`src/rtl/spi_pack_pkg.sv`:
```
// Shared constants and FSM state encoding for the SPI frame packer.
package spi_pack_pkg;

  localparam int DEF_DATA_W  = 8;
  localparam int DEF_DEPTH   = 16;
  localparam int DEF_PACK_N  = 15;
  localparam int DEF_PARTIAL = 0;

  typedef enum logic [1:0] {
    ST_IDLE    = 2'd0,
    ST_WAIT    = 2'd1,
    ST_COLLECT = 2'd2,
    ST_DONE    = 2'd3
  } state_t;

endpackage

```
`src/rtl/sync_fifo.sv`:
```
// Single-clock FIFO with show-ahead read data and a sticky overflow flag.
module sync_fifo #(
  parameter int DATA_W = 8,
  parameter int DEPTH  = 16
) (
  input  logic                     clk,
  input  logic                     rst,
  input  logic                     i_wr_en,
  input  logic [DATA_W-1:0]        i_wdata,
  input  logic                     i_rd_en,
  output logic [DATA_W-1:0]        o_rdata,
  output logic                     o_full,
  output logic                     o_empty,
  output logic [$clog2(DEPTH):0]   o_count,
  output logic                     o_overflow
);

  localparam int AW = $clog2(DEPTH);
  localparam logic [AW:0] FULL_CNT = (AW+1)'(DEPTH);

  logic [DATA_W-1:0] r_mem [DEPTH];
  logic [AW-1:0]     r_wr_ptr;
  logic [AW-1:0]     r_rd_ptr;
  logic [AW:0]       r_count;
  logic              r_ovf;
  logic              w_push;
  logic              w_pop;

  // A full FIFO refuses writes even if a pop frees a slot in the same cycle.
  assign w_push     = i_wr_en & ~o_full;
  assign w_pop      = i_rd_en & ~o_empty;
  assign o_full     = (r_count == FULL_CNT);
  assign o_empty    = (r_count == '0);
  assign o_count    = r_count;
  assign o_rdata    = r_mem[r_rd_ptr];
  assign o_overflow = r_ovf;

  // Storage array; contents need no reset since count gates visibility.
  always_ff @(posedge clk) begin
    if (w_push) r_mem[r_wr_ptr] <= i_wdata;
  end

  // Pointers wrap naturally (power-of-two depth), count and sticky overflow.
  always_ff @(posedge clk) begin
    if (rst) begin
      r_wr_ptr <= '0;
      r_rd_ptr <= '0;
      r_count  <= '0;
      r_ovf    <= 1'b0;
    end else begin
      if (w_push) r_wr_ptr <= r_wr_ptr + AW'(1);
      if (w_pop)  r_rd_ptr <= r_rd_ptr + AW'(1);
      case ({w_push, w_pop})
        2'b10:   r_count <= r_count + (AW+1)'(1);
        2'b01:   r_count <= r_count - (AW+1)'(1);
        default: r_count <= r_count;
      endcase
      if (i_wr_en && o_full) r_ovf <= 1'b1;
    end
  end

endmodule

```
`src/rtl/spi_pack_fifo.sv`:
```
// Packs PACK_N FIFO words into one wide frame on a read_req rising edge,
// holding spi_cs low while the frame is assembled.
module spi_pack_fifo
  import spi_pack_pkg::*;
#(
  parameter int DATA_W  = DEF_DATA_W,
  parameter int DEPTH   = DEF_DEPTH,
  parameter int PACK_N  = DEF_PACK_N,
  parameter int PARTIAL = DEF_PARTIAL
) (
  input  logic                       clk,
  input  logic                       rst,
  input  logic                       wr_en,
  input  logic [DATA_W-1:0]          wdata,
  input  logic                       read_req,
  output logic [PACK_N*DATA_W-1:0]   data_out,
  output logic                       data_valid,
  output logic                       spi_cs,
  output logic                       full,
  output logic                       empty,
  output logic [$clog2(DEPTH):0]     count,
  output logic [$clog2(PACK_N):0]    frame_len,
  output logic                       overflow
);

  localparam int CNT_W   = $clog2(DEPTH) + 1;
  localparam int IDX_W   = $clog2(PACK_N) + 1;
  localparam int FRAME_W = PACK_N * DATA_W;
  localparam logic [CNT_W-1:0] PACK_CNT = CNT_W'(PACK_N);
  localparam logic [CNT_W-1:0] ONE_CNT  = CNT_W'(1);
  localparam logic [IDX_W-1:0] LAST_IDX = IDX_W'(PACK_N - 1);

  state_t              r_state;
  logic                r_req_d;
  logic [IDX_W-1:0]    r_idx;
  logic [FRAME_W-1:0]  r_shift;
  logic [FRAME_W-1:0]  r_data_out;
  logic                r_data_valid;
  logic                r_spi_cs;
  logic [IDX_W-1:0]    r_frame_len;

  logic                w_rise;
  logic                w_ready;
  logic                w_pop;
  logic                w_last;
  logic [DATA_W-1:0]   w_rdata;
  logic [FRAME_W-1:0]  w_frame;

  sync_fifo #(
    .DATA_W (DATA_W),
    .DEPTH  (DEPTH)
  ) u_fifo (
    .clk        (clk),
    .rst        (rst),
    .i_wr_en    (wr_en),
    .i_wdata    (wdata),
    .i_rd_en    (w_pop),
    .o_rdata    (w_rdata),
    .o_full     (full),
    .o_empty    (empty),
    .o_count    (count),
    .o_overflow (overflow)
  );

  assign data_out   = r_data_out;
  assign data_valid = r_data_valid;
  assign spi_cs     = r_spi_cs;
  assign frame_len  = r_frame_len;

  assign w_rise  = read_req & ~r_req_d;
  assign w_ready = (count >= PACK_CNT) || ((PARTIAL != 0) && !empty);
  assign w_pop   = (r_state == ST_COLLECT) && !empty;
  // Partial frames close when this pop drains the FIFO with no refill this cycle.
  assign w_last  = (r_idx == LAST_IDX) ||
                   ((PARTIAL != 0) && (count == ONE_CNT) && !(wr_en && !full));

  // Frame with the word being popped dropped into its slot; slot 0 is the MS slice.
  always_comb begin
    w_frame = r_shift;
    for (int k = 0; k < PACK_N; k++) begin
      if (r_idx == IDX_W'(PACK_N - 1 - k)) w_frame[k*DATA_W +: DATA_W] = w_rdata;
    end
  end

  // Packing FSM with registered frame outputs and read_req edge detect.
  always_ff @(posedge clk) begin
    if (rst) begin
      r_state      <= ST_IDLE;
      r_req_d      <= 1'b1;
      r_idx        <= '0;
      r_shift      <= '0;
      r_data_out   <= '0;
      r_data_valid <= 1'b0;
      r_spi_cs     <= 1'b1;
      r_frame_len  <= '0;
    end else begin
      r_req_d      <= read_req;
      r_data_valid <= 1'b0;
      case (r_state)
        ST_IDLE: begin
          if (w_rise) begin
            if (w_ready) begin
              r_state  <= ST_COLLECT;
              r_spi_cs <= 1'b0;
              r_idx    <= '0;
              r_shift  <= '0;
            end else begin
              r_state  <= ST_WAIT;
            end
          end
        end
        ST_WAIT: begin
          if (w_ready) begin
            r_state  <= ST_COLLECT;
            r_spi_cs <= 1'b0;
            r_idx    <= '0;
            r_shift  <= '0;
          end
        end
        ST_COLLECT: begin
          if (w_pop) begin
            r_shift <= w_frame;
            r_idx   <= r_idx + IDX_W'(1);
            if (w_last) begin
              r_state      <= ST_DONE;
              r_data_out   <= w_frame;
              r_data_valid <= 1'b1;
              r_frame_len  <= r_idx + IDX_W'(1);
              r_spi_cs     <= 1'b1;
            end
          end
        end
        default: begin
          r_state <= ST_IDLE;
        end
      endcase
    end
  end

endmodule

```
`config.mk`:
```
export PLATFORM = ihp-sg13g2
export DESIGN_NAME = spi_pack_fifo
export DESIGN_NICKNAME = d
export VERILOG_FILES = /design/src/rtl/spi_pack_pkg.sv /design/src/rtl/sync_fifo.sv /design/src/rtl/spi_pack_fifo.sv
export SDC_FILE = /design/constraint.sdc
export NUM_CORES = 1
export LEC_CHECK = 0
export BUFFER_PORTS_ARGS = -buffer_cell sg13g2_buf_2
export CORE_MARGIN = 17
export CORE_UTILIZATION = 31
export DETAILED_ROUTE_END_ITERATION = 7
export GPL_ROUTABILITY_DRIVEN = 1
export GPL_TIMING_DRIVEN = 0
export PLACE_DENSITY = 0.44
export SYNTH_ARGS = -nofsm -noshare
export SYNTH_HDL_FRONTEND = slang
export SYNTH_SLANG_ARGS = --single-unit
```
`constraint.sdc`:
```
create_clock -name clk -period 1.6 [get_ports clk]
set_input_delay 0.32 -clock clk [delete_from_list [all_inputs] [get_ports clk]]
set_output_delay 0.32 -clock clk [all_outputs]
set_load 0.05 [all_outputs]
```
`ihp-sg13g2_excerpts/config.mk`:
```
# From ihp-sg13g2/config.mk (excerpt)
# The design's config.mk overrides what is set with ?=.
export DONT_USE_CELLS += \
sg13g2_lgcp_1 \
sg13g2_sighold \
sg13g2_slgcp_1 \
sg13g2_dfrbp_2
export MIN_ROUTING_LAYER    ?= Metal2
export MAX_ROUTING_LAYER    ?= Metal5
```
`ihp-sg13g2_excerpts/tech.lef`:
```
# From ihp-sg13g2/lef/sg13g2_tech.lef (excerpt)
LAYER Metal1
  TYPE ROUTING ;
  DIRECTION HORIZONTAL ;
  PITCH 0.42 ;
  WIDTH 0.16 ;
END Metal1
LAYER Metal2
  TYPE ROUTING ;
  DIRECTION VERTICAL ;
  PITCH 0.48 ;
  WIDTH 0.20 ;
END Metal2
LAYER Metal3
  TYPE ROUTING ;
  DIRECTION HORIZONTAL ;
  PITCH 0.42 ;
  WIDTH 0.20 ;
END Metal3
LAYER Metal4
  TYPE ROUTING ;
  DIRECTION VERTICAL ;
  PITCH 0.48 ;
  WIDTH 0.20 ;
END Metal4
LAYER Metal5
  TYPE ROUTING ;
  DIRECTION HORIZONTAL ;
  PITCH 0.42 ;
  WIDTH 0.20 ;
END Metal5
# From ihp-sg13g2/lef/sg13g2_stdcell.lef (excerpt)
SITE CoreSite
  CLASS CORE ;
  SIZE 0.48 BY 3.78 ;
END CoreSite
```
`ihp-sg13g2_excerpts/setRC.tcl`:
```
# From ihp-sg13g2/setRC.tcl (excerpt)
# kohm/um and pF/um, for estimates until the routed wires are extracted.
set_layer_rc -layer Metal2 -resistance 2.53519E-03 -capacitance 1.69121E-04
set_layer_rc -layer Metal3 -resistance 1.54329E-03 -capacitance 1.82832E-04
set_layer_rc -layer Metal4 -resistance 6.31424E-04 -capacitance 1.66454E-04
set_layer_rc -layer Metal5 -resistance 6.84051E-04 -capacitance 8.57431E-05
set_wire_rc -signal -resistance 2.07259E-03 -capacitance 1.73072E-04
set_wire_rc -clock -resistance 2.48603E-03 -capacitance 1.44812E-04
```
`ihp-sg13g2_excerpts/cells.lib`:
```
/* An excerpt, not the whole library; the values are those that the flow read. It holds, for a
   selection of cell families, the type with the most total area after synthesis of the first run.
   Some cells of the worst setup path after synthesis of the first run are included. Delay tables
   are given for some arcs of that path, cut to the rows and columns near its slews and loads. Other
   cells, attributes and tables are omitted. */
/* ihp-sg13g2/lib/sg13g2_stdcell_typ_1p20V_25C.lib */
library (sg13g2_stdcell_typ_1p20V_25C) {
  delay_model : table_lookup;
  capacitive_load_unit (1,pf);
  leakage_power_unit : "1pW";
  time_unit : "1ns";
  voltage_unit : "1V";
  input_threshold_pct_fall : 50;
  input_threshold_pct_rise : 50;
  nom_temperature : 25;
  nom_voltage : 1.2;
  output_threshold_pct_fall : 50;
  output_threshold_pct_rise : 50;
  slew_lower_threshold_pct_fall : 20;
  slew_lower_threshold_pct_rise : 20;
  slew_upper_threshold_pct_fall : 80;
  slew_upper_threshold_pct_rise : 80;
  operating_conditions (sg13g2_stdcell_typ_1p20V_25C) {
    process : 1;
    temperature : 25;
    voltage : 1.2;
  }
  lu_table_template (TIMING_DELAY_7x7ds1) {
    variable_1 : input_net_transition;
    variable_2 : total_output_net_capacitance;
  }
  cell (sg13g2_a22oi_1) {
    area : 10.8486;
    cell_leakage_power : 138.865;
    pin (Y) {
      direction : "output";
      function : "!((A1*A2)+(B1*B2))";
      max_capacitance : 0.3;
    }
    pin (A1) {
      direction : "input";
      capacitance : 0.00310361;
    }
    pin (A2) {
      direction : "input";
      capacitance : 0.00309569;
    }
    pin (B1) {
      direction : "input";
      capacitance : 0.00303787;
    }
    pin (B2) {
      direction : "input";
      capacitance : 0.00301539;
    }
  }
  cell (sg13g2_buf_2) {
    area : 9.072;
    pin (X) {
      direction : "output";
      function : "A";
      max_capacitance : 0.6;
      timing () {
        related_pin : "A";
        timing_sense : positive_unate;
        timing_type : combinational;
        cell_rise (TIMING_DELAY_7x7ds1) {
          index_1 ("0.0186, 0.0966");
          index_2 ("0.001, 0.0468");
          values ( \
            "0.0560683, 0.126202", \
            "0.0935084, 0.164723" \
          );
        }
      }
    }
    pin (A) {
      direction : "input";
      capacitance : 0.00261926;
    }
  }
  cell (sg13g2_dfrbpq_1) {
    area : 48.9888;
    cell_leakage_power : 510.516;
    pin (Q) {
      direction : "output";
      function : "IQ";
      max_capacitance : 0.3;
    }
    pin (CLK) {
      direction : "input";
      capacitance : 0.00276968;
    }
    pin (D) {
      direction : "input";
      capacitance : 0.00141962;
    }
    pin (RESET_B) {
      direction : "input";
      capacitance : 0.00508666;
    }
    ff (IQ,IQN) {
      clear : "RESET_B'";
      clocked_on : "CLK";
      next_state : "D";
    }
  }
  cell (sg13g2_mux2_1) {
    area : 18.144;
    cell_leakage_power : 246.339;
    pin (X) {
      direction : "output";
      function : "(!S*A0)+(S*A1)";
      max_capacitance : 0.3;
    }
    pin (A0) {
      direction : "input";
      capacitance : 0.00278055;
    }
    pin (A1) {
      direction : "input";
      capacitance : 0.00288461;
    }
    pin (S) {
      direction : "input";
      capacitance : 0.00505031;
    }
  }
  cell (sg13g2_nand4_1) {
    area : 10.8864;
    pin (Y) {
      direction : "output";
      function : "!(A*B*C*D)";
      max_capacitance : 0.3;
      timing () {
        related_pin : "D";
        timing_sense : negative_unate;
        timing_type : combinational;
        cell_rise (TIMING_DELAY_7x7ds1) {
          index_1 ("0.0186, 0.0966");
          index_2 ("0.001, 0.0234");
          values ( \
            "0.0341768, 0.100116", \
            "0.0675785, 0.143957" \
          );
        }
      }
    }
    pin (A) {
      direction : "input";
      capacitance : 0.00287103;
    }
    pin (B) {
      direction : "input";
      capacitance : 0.00301034;
    }
    pin (C) {
      direction : "input";
      capacitance : 0.00302907;
    }
    pin (D) {
      direction : "input";
      capacitance : 0.00299934;
    }
  }
  cell (sg13g2_nor2_2) {
    area : 10.8864;
    pin (Y) {
      direction : "output";
      function : "!(A+B)";
      max_capacitance : 0.3;
      timing () {
        related_pin : "B";
        timing_sense : negative_unate;
        timing_type : combinational;
        cell_fall (TIMING_DELAY_7x7ds1) {
          index_1 ("0.0186, 0.0966, 0.174");
          index_2 ("0.001, 0.0234");
          values ( \
            "0.0197571, 0.0476104", \
            "0.0386333, 0.0870498", \
            "0.0485818, 0.112864" \
          );
        }
      }
    }
    pin (A) {
      direction : "input";
      capacitance : 0.00580332;
    }
    pin (B) {
      direction : "input";
      capacitance : 0.00560432;
    }
  }
  cell (sg13g2_o21ai_1) {
    area : 9.072;
    pin (Y) {
      direction : "output";
      function : "!((A1+A2)*B1)";
      max_capacitance : 0.3;
      timing () {
        related_pin : "A2";
        timing_sense : negative_unate;
        timing_type : combinational;
        cell_rise (TIMING_DELAY_7x7ds1) {
          index_1 ("0.0186, 0.0966");
          index_2 ("0.001, 0.0234");
          values ( \
            "0.0584838, 0.216364", \
            "0.0878974, 0.251992" \
          );
        }
      }
    }
    pin (A1) {
      direction : "input";
      capacitance : 0.00337155;
    }
    pin (A2) {
      direction : "input";
      capacitance : 0.0033406;
    }
    pin (B1) {
      direction : "input";
      capacitance : 0.00320963;
    }
  }
  cell (sg13g2_or4_1) {
    area : 14.5152;
    pin (X) {
      direction : "output";
      function : "(A+B+C+D)";
      max_capacitance : 0.3;
      timing () {
        related_pin : "A";
        timing_sense : positive_unate;
        timing_type : combinational;
        cell_fall (TIMING_DELAY_7x7ds1) {
          index_1 ("0.0186, 0.0966");
          index_2 ("0.001, 0.0234");
          values ( \
            "0.186325, 0.273292", \
            "0.21251, 0.299456" \
          );
        }
      }
    }
    pin (A) {
      direction : "input";
      capacitance : 0.00258785;
    }
    pin (B) {
      direction : "input";
      capacitance : 0.00249715;
    }
    pin (C) {
      direction : "input";
      capacitance : 0.00246439;
    }
    pin (D) {
      direction : "input";
      capacitance : 0.00238229;
    }
  }
}
```
# The excerpt's cells in the synthesized netlist of the first run
# synth_cell_usage
cell	count	total_area_um2
dfrbpq_1	393	19252.6
mux2_1	148	2685.3
a22oi_1	231	2506.0
buf_2	48	435.5
o21ai_1	15	136.1
nand4_1	5	54.4
nor2_2	4	43.5
or4_1	1	14.5
other types (32)	684	7097.9
all cells	1529	32225.9

# Worst setup path after synthesis of the first run, arc by arc
# OpenSTA, ideal clock, no wires.
# synth_path_start
path_kind	flip-flop to flip-flop
launch_clock_arrival_ns	0.0000
# synth_arcs
cell	pins	edge_in_out	in_slew_ns	fanout	output_load_pF	arc_delay_ns
dfrbpq_1	CLK->Q	rise->fall	0.0000	2	0.0584	0.2777
buf_8	A->X	fall->fall	0.1830	9	0.0317	0.1384
or4_1	A->X	fall->fall	0.0338	1	0.0084	0.2203
buf_8	A->X	fall->fall	0.0594	5	0.0173	0.0883
o21ai_1	A2->Y	fall->rise	0.0235	1	0.0027	0.0721
buf_2	A->X	rise->rise	0.0666	5	0.0233	0.1136
nor2_2	B->Y	rise->fall	0.0597	5	0.0166	0.0566
nand4_1	D->Y	fall->rise	0.0488	1	0.0027	0.0523
buf_2	A->X	rise->rise	0.0453	8	0.0408	0.1301
mux2_1	S->X	rise->fall	0.0926	1	0.0014	0.1716
# synth_capture
arrival_ns	1.3210
required_ns	1.4778
path_slack_ns	0.1568

==> impl_metrics.ini, run 1 <==
[worst_setup_path]
crit_fanout = 8
rr_endpoint = r_shift[111]$_SDFFE_PP0P_
cp.arrival_ps = 1690
reg2reg_depth = 8
worst_ep_required_time_ps = 1770
worstPathCellList = buf_2 > buf_1 > inv_1 > nand2_1 > nor4_2 > buf_8 > a22oi_1 > nand2_1
cpPeakStageDelay_ps = 270
crit_type = flip-flop to flip-flop
slowest_stage = nand2_1
end_kind = flip-flop
cp-start-kind = flip-flop
crit_buf_inv = 4
cp_top_family = buffers and inverters
critPathMostFrequentCell = nand2_1
reg2reg_slack_ps = 80

[clock_network]
cts_sinks = 393
clkTransAtPathRegs_ps = 30
clk_latency_ps = 300
ctsRootBufferMaster = buf_16
clockBufferDepth = 3
cts_made_buffers = 59
cts_tree = built
h-tree-depth = 3

[synthesis]
ys_ff_latch = 393
synth_area_per_cell_um2 = 21.1
ys_warn_count = 1
synth.distinct_cells = 40
ys_top_cells_by_count = dfrbpq_1 (393), nand2_1 (243), a22oi_1 (231)
synthTopCellsByArea = dfrbpq_1 (60%), mux2_1 (8.3%), a22oi_1 (7.8%)
yosys.area.top_type = dfrbpq_1
synthFlopType = dfrbpq_1
synth.most_common_cell = dfrbpq_1
syn_area_um2 = 32200
synth_top_area_frac = 0.597
synthCells = 1529
seq_area_frac_synth = 0.597

[sta]
fin_crit_ps = 1520
skew_ps = 10.4
final.setup.tns_ps = 0
hold_violations = 0
fin_ws_ps = 84.0
fmax_ghz = 0.660
drv_fanout = 0
drv_slew = 0
rsz0062_at_grt = true
relSlewSlack = 0.845
finalSetupViolCount = 0
max_slew.worst_pin.slew_ps = 389
fin_hold_ws_ps = 212
period_share = 0.947

[floorplanning]
fp.dieArea_um2 = 127000
fp-row-count = 84
die_width_um = 356
start_util = 0.315
ios = 147
die_h_um = 356
core_region_area_um2 = 102000
tap_cells = 0

[global_route]
grt_max_degree = 9
antenna_found_initial = 0
gr-total-overflow = 0
grtUsageTotal = 0.0794
grt_pass1_vias = 13800
grt_pass1_wl_mm = 112

[worst_hold_path]
hold_path_end = r_req_d$_SDFF_PP1_
min_from = read_req
whs_path_depth = 2
hp-class = input pin to flip-flop

[power]
p_int_mw = 20.1
switching_share = 0.160
seq_power_share = 0.573
leakage_nw = 4050
p_switching_mw = 3.85
irDropWorstVdd_mv = 9.86
comb_power_share = 0.050
p_per_area_nw_per_um2 = 573
clockPowerShare = 0.378

[drt]
drt-wirelength-per-cell_um = 34.2
wl_metal2_mm = 36.2
drt-initial-drc-count = 515
avgViaCountPerCell = 5.62
vias = 12800
wl_metal3_mm = 39.9
ant_nets = 0
routed_wl_mm = 77.8
drcViolationCount = 0
wl_metal4_mm = 1.77
firstDrtPassIters = 4

[job]
drv_cap = 0

[finish]
diodes = 0
fillers = 6208
area_growth_pct = 29.8
utilization = 0.409
final_cell_area_um2 = 41900
drive_gt1_frac = 0.203
fin_nets = 2282

[outcome]
outcome = completed

[placed_design]
placed_area_um2 = 36900
gp_congestion = 0.484
port_buffers = 136
dpl.hpwl_mm = 58.8
dp_slack_ps = -1180
==> flip-flops by register name, summed over array words and instances (netlist names), 2 cells and up, named ones only <==
| signal | flops |
|---|---|
| u_fifo.r_mem | 128 |
| data_out | 120 |
| r_shift | 112 |
| frame_len | 5 |
| r_idx | 5 |
| u_fifo.o_count | 5 |
| u_fifo.r_rd_ptr | 4 |
| u_fifo.r_wr_ptr | 4 |
| r_state | 2 |
==> power by group through the flow <==
stage	Sequential, mW	Clock [mW]	Combinational (mW)
CTS	13.7	9.19	1.19
floorplan	13.8	0	0.676
global placement	13.8	0	0.964
detailed placement	13.9	0	1.02
finish	13.7	9.06	1.19
global route	13.8	9.56	1.31
==> placed cells by master (no fill, tap or decap), drive strengths merged <==
| master | count |
|---|---|
| o21ai | 15 |
| nand2b | 9 |
| mux4 | 32 |
| a22oi | 231 |
| mux2 | 148 |
| or4 | 1 |
| nand2 | 247 |
| tiehi | 393 |
| nor3 | 28 |
| and2 | 5 |
| buf | 497 |
| inv | 130 |
| nand3 | 13 |
| xor2 | 5 |
| nor2b | 8 |
| or2 | 4 |
| a221oi | 3 |
| nor4 | 19 |
| and4 | 5 |
| nor2 | 37 |
| a21o | 4 |
| a21oi | 31 |
| dfrbpq | 393 |
| nand4 | 5 |
| and3 | 2 |
| xnor2 | 5 |
| nand3b | 6 |
==> stage by stage <==
step                      power, mW  cells
after floorplan                14.5   1921
after global placement         14.8   2057
after detailed placement       14.9   2137
after CTS                      24.1   2234
after global routing           24.6   2276
final                          24.0   2276
==> cell type report <==
class | count | area (µm²) | area share
Clock buffer | 66 | 2990 | 0.0715
Sequential cell | 393 | 19300 | 0.460
Multi-Input combinational cell | 863 | 10600 | 0.254
Buffer | 128 | 1750 | 0.0417
Tie cell | 393 | 2850 | 0.0681
Timing Repair Buffer | 303 | 3660 | 0.0875
Inverter | 129 | 717 | 0.0171
Clock inverter | 1 | 5.44 | 0.000130
==> timing repair <==
| item | in CTS | in global routing |
|---|---|---|
| setup buffers | 41 | 49 |
| endpoints found under the setup margin | 358 | 235 |
| hold endpoints to repair | 0 | 0 |
| pin swaps | 25 | 33 |
| resized for setup | 157 | 52 |
| hold buffers | 0 | 0 |
==> worst max-delay path by stage <==
stage	endpoint	slack [ps]	cells after the start
floorplan	u_fifo.r_mem[15][7]$_DFFE_PP_	160	9
global placement	r_shift[112]$_SDFFE_PP0P_	-360	8
detailed placement	data_out[54]$_SDFFE_PP0P_	-1180	16
CTS	empty	-20	10
global route	data_out[51]$_SDFFE_PP0P_	-40	13
finish	r_shift[111]$_SDFFE_PP0P_	80	8
==> routing by layer <==
metal,track usage,share of wire,vias to the layer above
Metal1,-,-,6794
Metal2,0.167,0.46,5822
Metal3,0.150,0.51,171
Metal4,0.00106,0.023,0
Metal5,0,0,-
==> cells by family after synthesis <==
family	after synthesis	synth area share
buf+inv	272	0.0739
compound gates	284	0.0960
flops	393	0.597
mux	180	0.121
xor+xnor	10	0.00450
other cells	1	0.000225
simple gates	389	0.107
(Power assumes the default switching activity.)
==> run 2: changes to the inputs <==
==> constraint.sdc (replaced) <==
create_clock -name clk -period 2 [get_ports clk]
set_input_delay 0.4 -clock clk [delete_from_list [all_inputs] [get_ports clk]]
set_output_delay 0.4 -clock clk [all_outputs]
set_load 0.05 [all_outputs]
==> impl_metrics.ini, run 2 (synthesized netlist as in run 1, its figures left out) <==
[floorplanning]
die_h_um = 356
ios = 147
core_region_area_um2 = 102000
fp-row-count = 84
start_util = 0.315
die_width_um = 356
tap_cells = 0
fp.dieArea_um2 = 127000

[job]
drv_cap = 0

[finish]
diodes = 0
mostFrequentLayoutCells = dfrbpq_1 (393), tiehi (393), nand2_1 (243)
fin_nets = 2213
drive_gt1_frac = 0.181
largest_register_ffs = 128
regMostFlops = u_fifo.r_mem
final_cells = 2207
final_cell_area_um2 = 40200
utilization = 0.393
area_growth_pct = 24.7
fillers = 6302

[placed_design]
dp_cells = 2137
gp_congestion = 0.484
dpl.hpwl_mm = 58.8
dp_slack_ps = -775
port_buffers = 136
placed_area_um2 = 36900

[sta]
drv_slew = 0
fin_crit_ps = 1910
fin_hold_ws_ps = 273
final.setup.tns_ps = 0
max_slew.worst_pin.slew_ps = 457
relSlewSlack = 0.818
period_share = 0.955
hold_violations = 0
finalSetupViolCount = 0
fmax_ghz = 0.524
fin_ws_ps = 91.0
skew_ps = 12.1
drv_fanout = 0

[drt]
vias = 12600
routed_wl_mm = 76.5
drt-initial-drc-count = 436
drcViolationCount = 0
avgViaCountPerCell = 5.69
firstDrtPassIters = 4
drt-wirelength-per-cell_um = 34.7
ant_nets = 0

[power]
comb_power_share = 0.045
irDropWorstVdd_mv = 7.94
clockPowerShare = 0.380
p_per_area_nw_per_um2 = 475
switching_share = 0.160
p_int_mw = 16.0
p_total_mw = 19.1
leakage_nw = 4100
p_switching_mw = 3.06
seq_power_share = 0.575

[global_route]
grt_max_degree = 9
grt_pass1_wl_mm = 111
gr-total-overflow = 0
grt_pass1_vias = 13700
antenna_found_initial = 0
grtUsageTotal = 0.0784

[clock_network]
cts_made_buffers = 59
clk_latency_ps = 300
ctsRootBufferMaster = buf_16
cts_sinks = 393
clkTransAtPathRegs_ps = 30
cts_tree = built
clockBufferDepth = 3
h-tree-depth = 3

[worst_setup_path]
crit_type = flip-flop to flip-flop
rr_endpoint = r_shift[11]$_SDFFE_PP0P_
cpPeakStageDelay_ps = 260
worst_ep_required_time_ps = 2170
slowest_stage = mux4_1
endpoint = r_shift[11]$_SDFFE_PP0P_
reg2reg_slack_ps = 90
reg2reg_depth = 10
end_kind = flip-flop
critPathMostFrequentCell = buf_4
cp.arrival_ps = 2080
cp-start-kind = flip-flop
crit_fanout = 8
worstPathCellList = buf_4 > buf_4 > buf_4 > mux4_1 > mux2_1 > buf_1 > buf_2 > buf_2 > a22oi_1 > nand2_1

[outcome]
outcome = completed

[worst_hold_path]
hp-class = flip-flop to flip-flop
## run 2: changes by cell type in the layout (fill, tap and decap cells not counted), sizes merged
cell	change
buf	-69
## run 2: power groups by stage
stage / clock network, mW / logic (mW) / registers (mW)
final: 7.26 / 0.852 / 11.0
after global routing: 7.65 / 0.943 / 11.0
after CTS: 7.35 / 0.838 / 11.0
after detailed placement: 0 / 0.815 / 11.1
after global placement: 0 / 0.771 / 11.1
after floorplan: 0 / 0.541 / 11.1
## run 2: worst min-delay path by stage
stage / slack, ps / cells after the start / start / to
detailed placement: 270 / 1 / frame_len[4]$_SDFFE_PP0P_ / frame_len[4]$_SDFFE_PP0P_
global route: 240 / 2 / read_req / r_req_d$_SDFF_PP1_
CTS: 240 / 2 / read_req / r_req_d$_SDFF_PP1_
global placement: 260 / 1 / frame_len[4]$_SDFFE_PP0P_ / frame_len[4]$_SDFFE_PP0P_
finish: 270 / 1 / frame_len[4]$_SDFFE_PP0P_ / frame_len[4]$_SDFFE_PP0P_
floorplan: 260 / 2 / r_shift[104]$_SDFFE_PP0P_ / r_shift[104]$_SDFFE_PP0P_
## run 2: layout make-up
type	count	area [µm²]	share of cell area
timing repair buffer	226	2150	0.0535
inverter	129	717	0.0178
buffer	136	1620	0.0404
tie	393	2850	0.0710
clock inverter	1	5.44	0.000135
sequential	393	19300	0.479
multi-input combinational	863	10600	0.264
clock buffer	66	2990	0.0745
## run 2: routing by layer
layer	vias to the layer above	global-route usage	wire length (µm)
Metal1	6655	-	-
Metal2	5765	0.165	35200
Metal3	141	0.149	39600
Metal4	0	0.000862	1680
Metal5	-	0	0
## run 2: repair_timing
action | CTS | global route
setup buffers | 3 | 7
hold buffers | 0 | 0
endpoints found under the setup margin | 225 | 123
pin swaps | 2 | 3
resized for setup | 42 | 25
## run 2: worst max-delay path, delay by kind of cell (launching register included)
| family | cells | cell delay [ps] |
|---|---|---|
| AOI/OAI and AO/OA | 1 | 140 |
| and+or+nand+nor | 1 | 80 |
| buffers and inverters | 6 | 980 |
| muxes | 2 | 370 |
| DFF | 1 | 210 |
==> run 3: changes to the inputs <==
--- a/config.mk
+++ b/config.mk
@@ -5,13 +5,15 @@
 export SDC_FILE = /design/constraint.sdc
 export NUM_CORES = 1
 export LEC_CHECK = 0
+export ABC_AREA = 1
 export BUFFER_PORTS_ARGS = -buffer_cell sg13g2_buf_2
 export CORE_MARGIN = 17
 export CORE_UTILIZATION = 31
 export DETAILED_ROUTE_END_ITERATION = 7
 export GPL_ROUTABILITY_DRIVEN = 1
 export GPL_TIMING_DRIVEN = 0
-export PLACE_DENSITY = 0.44
+export PLACE_DENSITY = 0.43
+export SKIP_LAST_GASP = 1
 export SYNTH_ARGS = -nofsm -noshare
 export SYNTH_HDL_FRONTEND = slang
 export SYNTH_SLANG_ARGS = --single-unit
==> impl_metrics.ini, run 3 <==
[outcome]
outcome = completed

[drt]
avgViaCountPerCell = 5.59
routed_wl_mm = 93.9
drcViolationCount = 0
drt-wirelength-per-cell_um = 31.2
drt-initial-drc-count = 901
firstDrtPassIters = 5
vias = 16800
ant_nets = 0

[finish]
drive_gt1_frac = 0.161
diodes = 0
largest_register_ffs = 128
area_growth_pct = 25.1
regMostFlops = u_fifo.r_mem
mostFrequentLayoutCells = dfrbpq_1 (393), tiehi (393), nand2_1 (371)
final_cells = 3009
fin_nets = 3015

[sta]
fin_crit_ps = 1890
drv_slew = 0
fin_hold_ws_ps = 270
skew_ps = 8.95
drv_fanout = 0
max_slew.worst_pin.slew_ps = 384
period_share = 0.944
relSlewSlack = 0.847
hold_violations = 0
rsz0062_at_grt = false
fmax_ghz = 0.530
finalSetupViolCount = 0

[floorplanning]
start_util = 0.313
ios = 147
fp.dieArea_um2 = 139000
fp-row-count = 89
core_region_area_um2 = 114000
tap_cells = 0
die_h_um = 373
die_width_um = 373

[synthesis]
yosys.area.top_type = dfrbpq_1
synthTopCellsByArea = dfrbpq_1 (54%), nand3_1 (8.6%), o21ai_1 (8.0%)
synth_top_area_frac = 0.542
synth_area_per_cell_um2 = 15.8
ys_warn_count = 1
ys_top_cells_by_count = dfrbpq_1 (393), nand2_1 (375), nand3_1 (335)
synthFlopType = dfrbpq_1
synth.most_common_cell = dfrbpq_1
syn_area_um2 = 35500
synth.distinct_cells = 28
seq_area_frac_synth = 0.542
synthCells = 2248
ys_ff_latch = 393

[placed_design]
dpl.hpwl_mm = 72.6
dp_cells = 2928
port_buffers = 145
gp_congestion = 0.454

[power]
irDropWorstVdd_mv = 9.79
p_switching_mw = 3.34
seq_power_share = 0.566
clockPowerShare = 0.378
comb_power_share = 0.056
switching_share = 0.171
p_int_mw = 16.1
leakage_nw = 4530
p_per_area_nw_per_um2 = 438

[clock_network]
clkTransAtPathRegs_ps = 30
h-tree-depth = 3
cts_sinks = 393
hold_buffers = 0
clk_latency_ps = 300
ctsRootBufferMaster = buf_16
clockBufferDepth = 3
cts_made_buffers = 59
cts_tree = built

[worst_setup_path]
crit_fanout = 8
cp-start-kind = flip-flop
cp.arrival_ps = 2050
crit_type = flip-flop to flip-flop
end_kind = flip-flop
worst_ep_required_time_ps = 2160

[job]
drv_cap = 0

[global_route]
grt_pass1_wl_mm = 135
gr-total-overflow = 0
grtUsageTotal = 0.0871
grt_max_degree = 9
grt_pass1_vias = 17300
antenna_found_initial = 0

[worst_hold_path]
hp-class = flip-flop to flip-flop
-- run 3: power groups by stage --
stage	Combinational (mW)	Sequential [mW]	Clock (mW)
6_report	1.09	11.0	7.35
5_1_grt	1.21	11.0	7.73
4_1_cts	1.04	11.0	7.44
3_5_place_dp	0.985	11.1	0
3_3_place_gp	0.936	11.1	0
2_1_floorplan	0.585	11.1	0
-- run 3: path summary, 6_finish.rpt --
kind / startpoint / to / slack [ps] / cells after the start
hold / removal: frame_len[4]$_SDFFE_PP0P_ / frame_len[4]$_SDFFE_PP0P_ / 270 / 1
setup reg to reg: r_state[1]$_SDFFE_PP0P_ / data_out[65]$_SDFFE_PP0P_ / 110 / 17
hold reg to reg: frame_len[4]$_SDFFE_PP0P_ / frame_len[4]$_SDFFE_PP0P_ / 270 / 1
setup / recovery: r_state[1]$_SDFFE_PP0P_ / data_out[65]$_SDFFE_PP0P_ / 110 / 17
-- run 3: critical path, stage by stage, from the launching register on --
cell,delay (ps)
dfrbpq_1,190
buf_8,80
inv_4,30
nor2_2,80
nor2b_2,140
buf_8,90
buf_8,100
inv_8,40
nor2_2,60
inv_1,50
nor2_2,70
buf_8,120
buf_16,90
buf_4,130
buf_8,90
buf_2,130
nand3_1,190
o21ai_1,70
-- run 3: routing by layer --
metal   track usage  routed length (µm)  part of all wire
Metal5            0                   5          0.000053
Metal4      0.00136                2110             0.023
Metal3        0.143               42300              0.45
Metal2        0.210               49500              0.53
-- run 3: through the flow --
stage	cell area, µm²	worst slack [ps]	util	TNS [ps]	power, mW
2_1_floorplan	38400	420	-	0	11.7
3_3_place_gp	39700	266	0.349	0	12.0
3_5_place_dp	40700	-697	0.358	-87120	12.1
4_1_cts	44100	0.104	0.388	0	19.5
5_1_grt	44400	3.22	0.391	0	20.0
6_report	44400	113	0.391	0	19.5
-- run 3: area by class of cell --
cell class	count	area (µm²)
Fill cell	7306	69200
Sequential cell	393	19300
Multi-Input combinational cell	1419	12300
Clock buffer	66	2990
Timing Repair Buffer	302	2890
Tie cell	393	2850
Buffer	195	2760
Inverter	240	1380
Clock inverter	1	5.44
-- run 3: timing repair --
action	4_1_cts	5_1_grt
setup buffers	3	11
cloned	0	0
setup endpoints to repair	229	166
pin swaps	21	35
resized for setup	85	41
-- run 3: cells by family (layout without fill, tap and decap cells) --
logic type | Yosys count | after routing | share of synthesized area
simple gates | 898 | 898 | 0.210
flops | 393 | 393 | 0.542
buf+inv | 435 | 804 | 0.113
compound gates | 516 | 516 | 0.133
other cells | 1 | 393 | 0.000204
xor+xnor | 5 | 5 | 0.00204
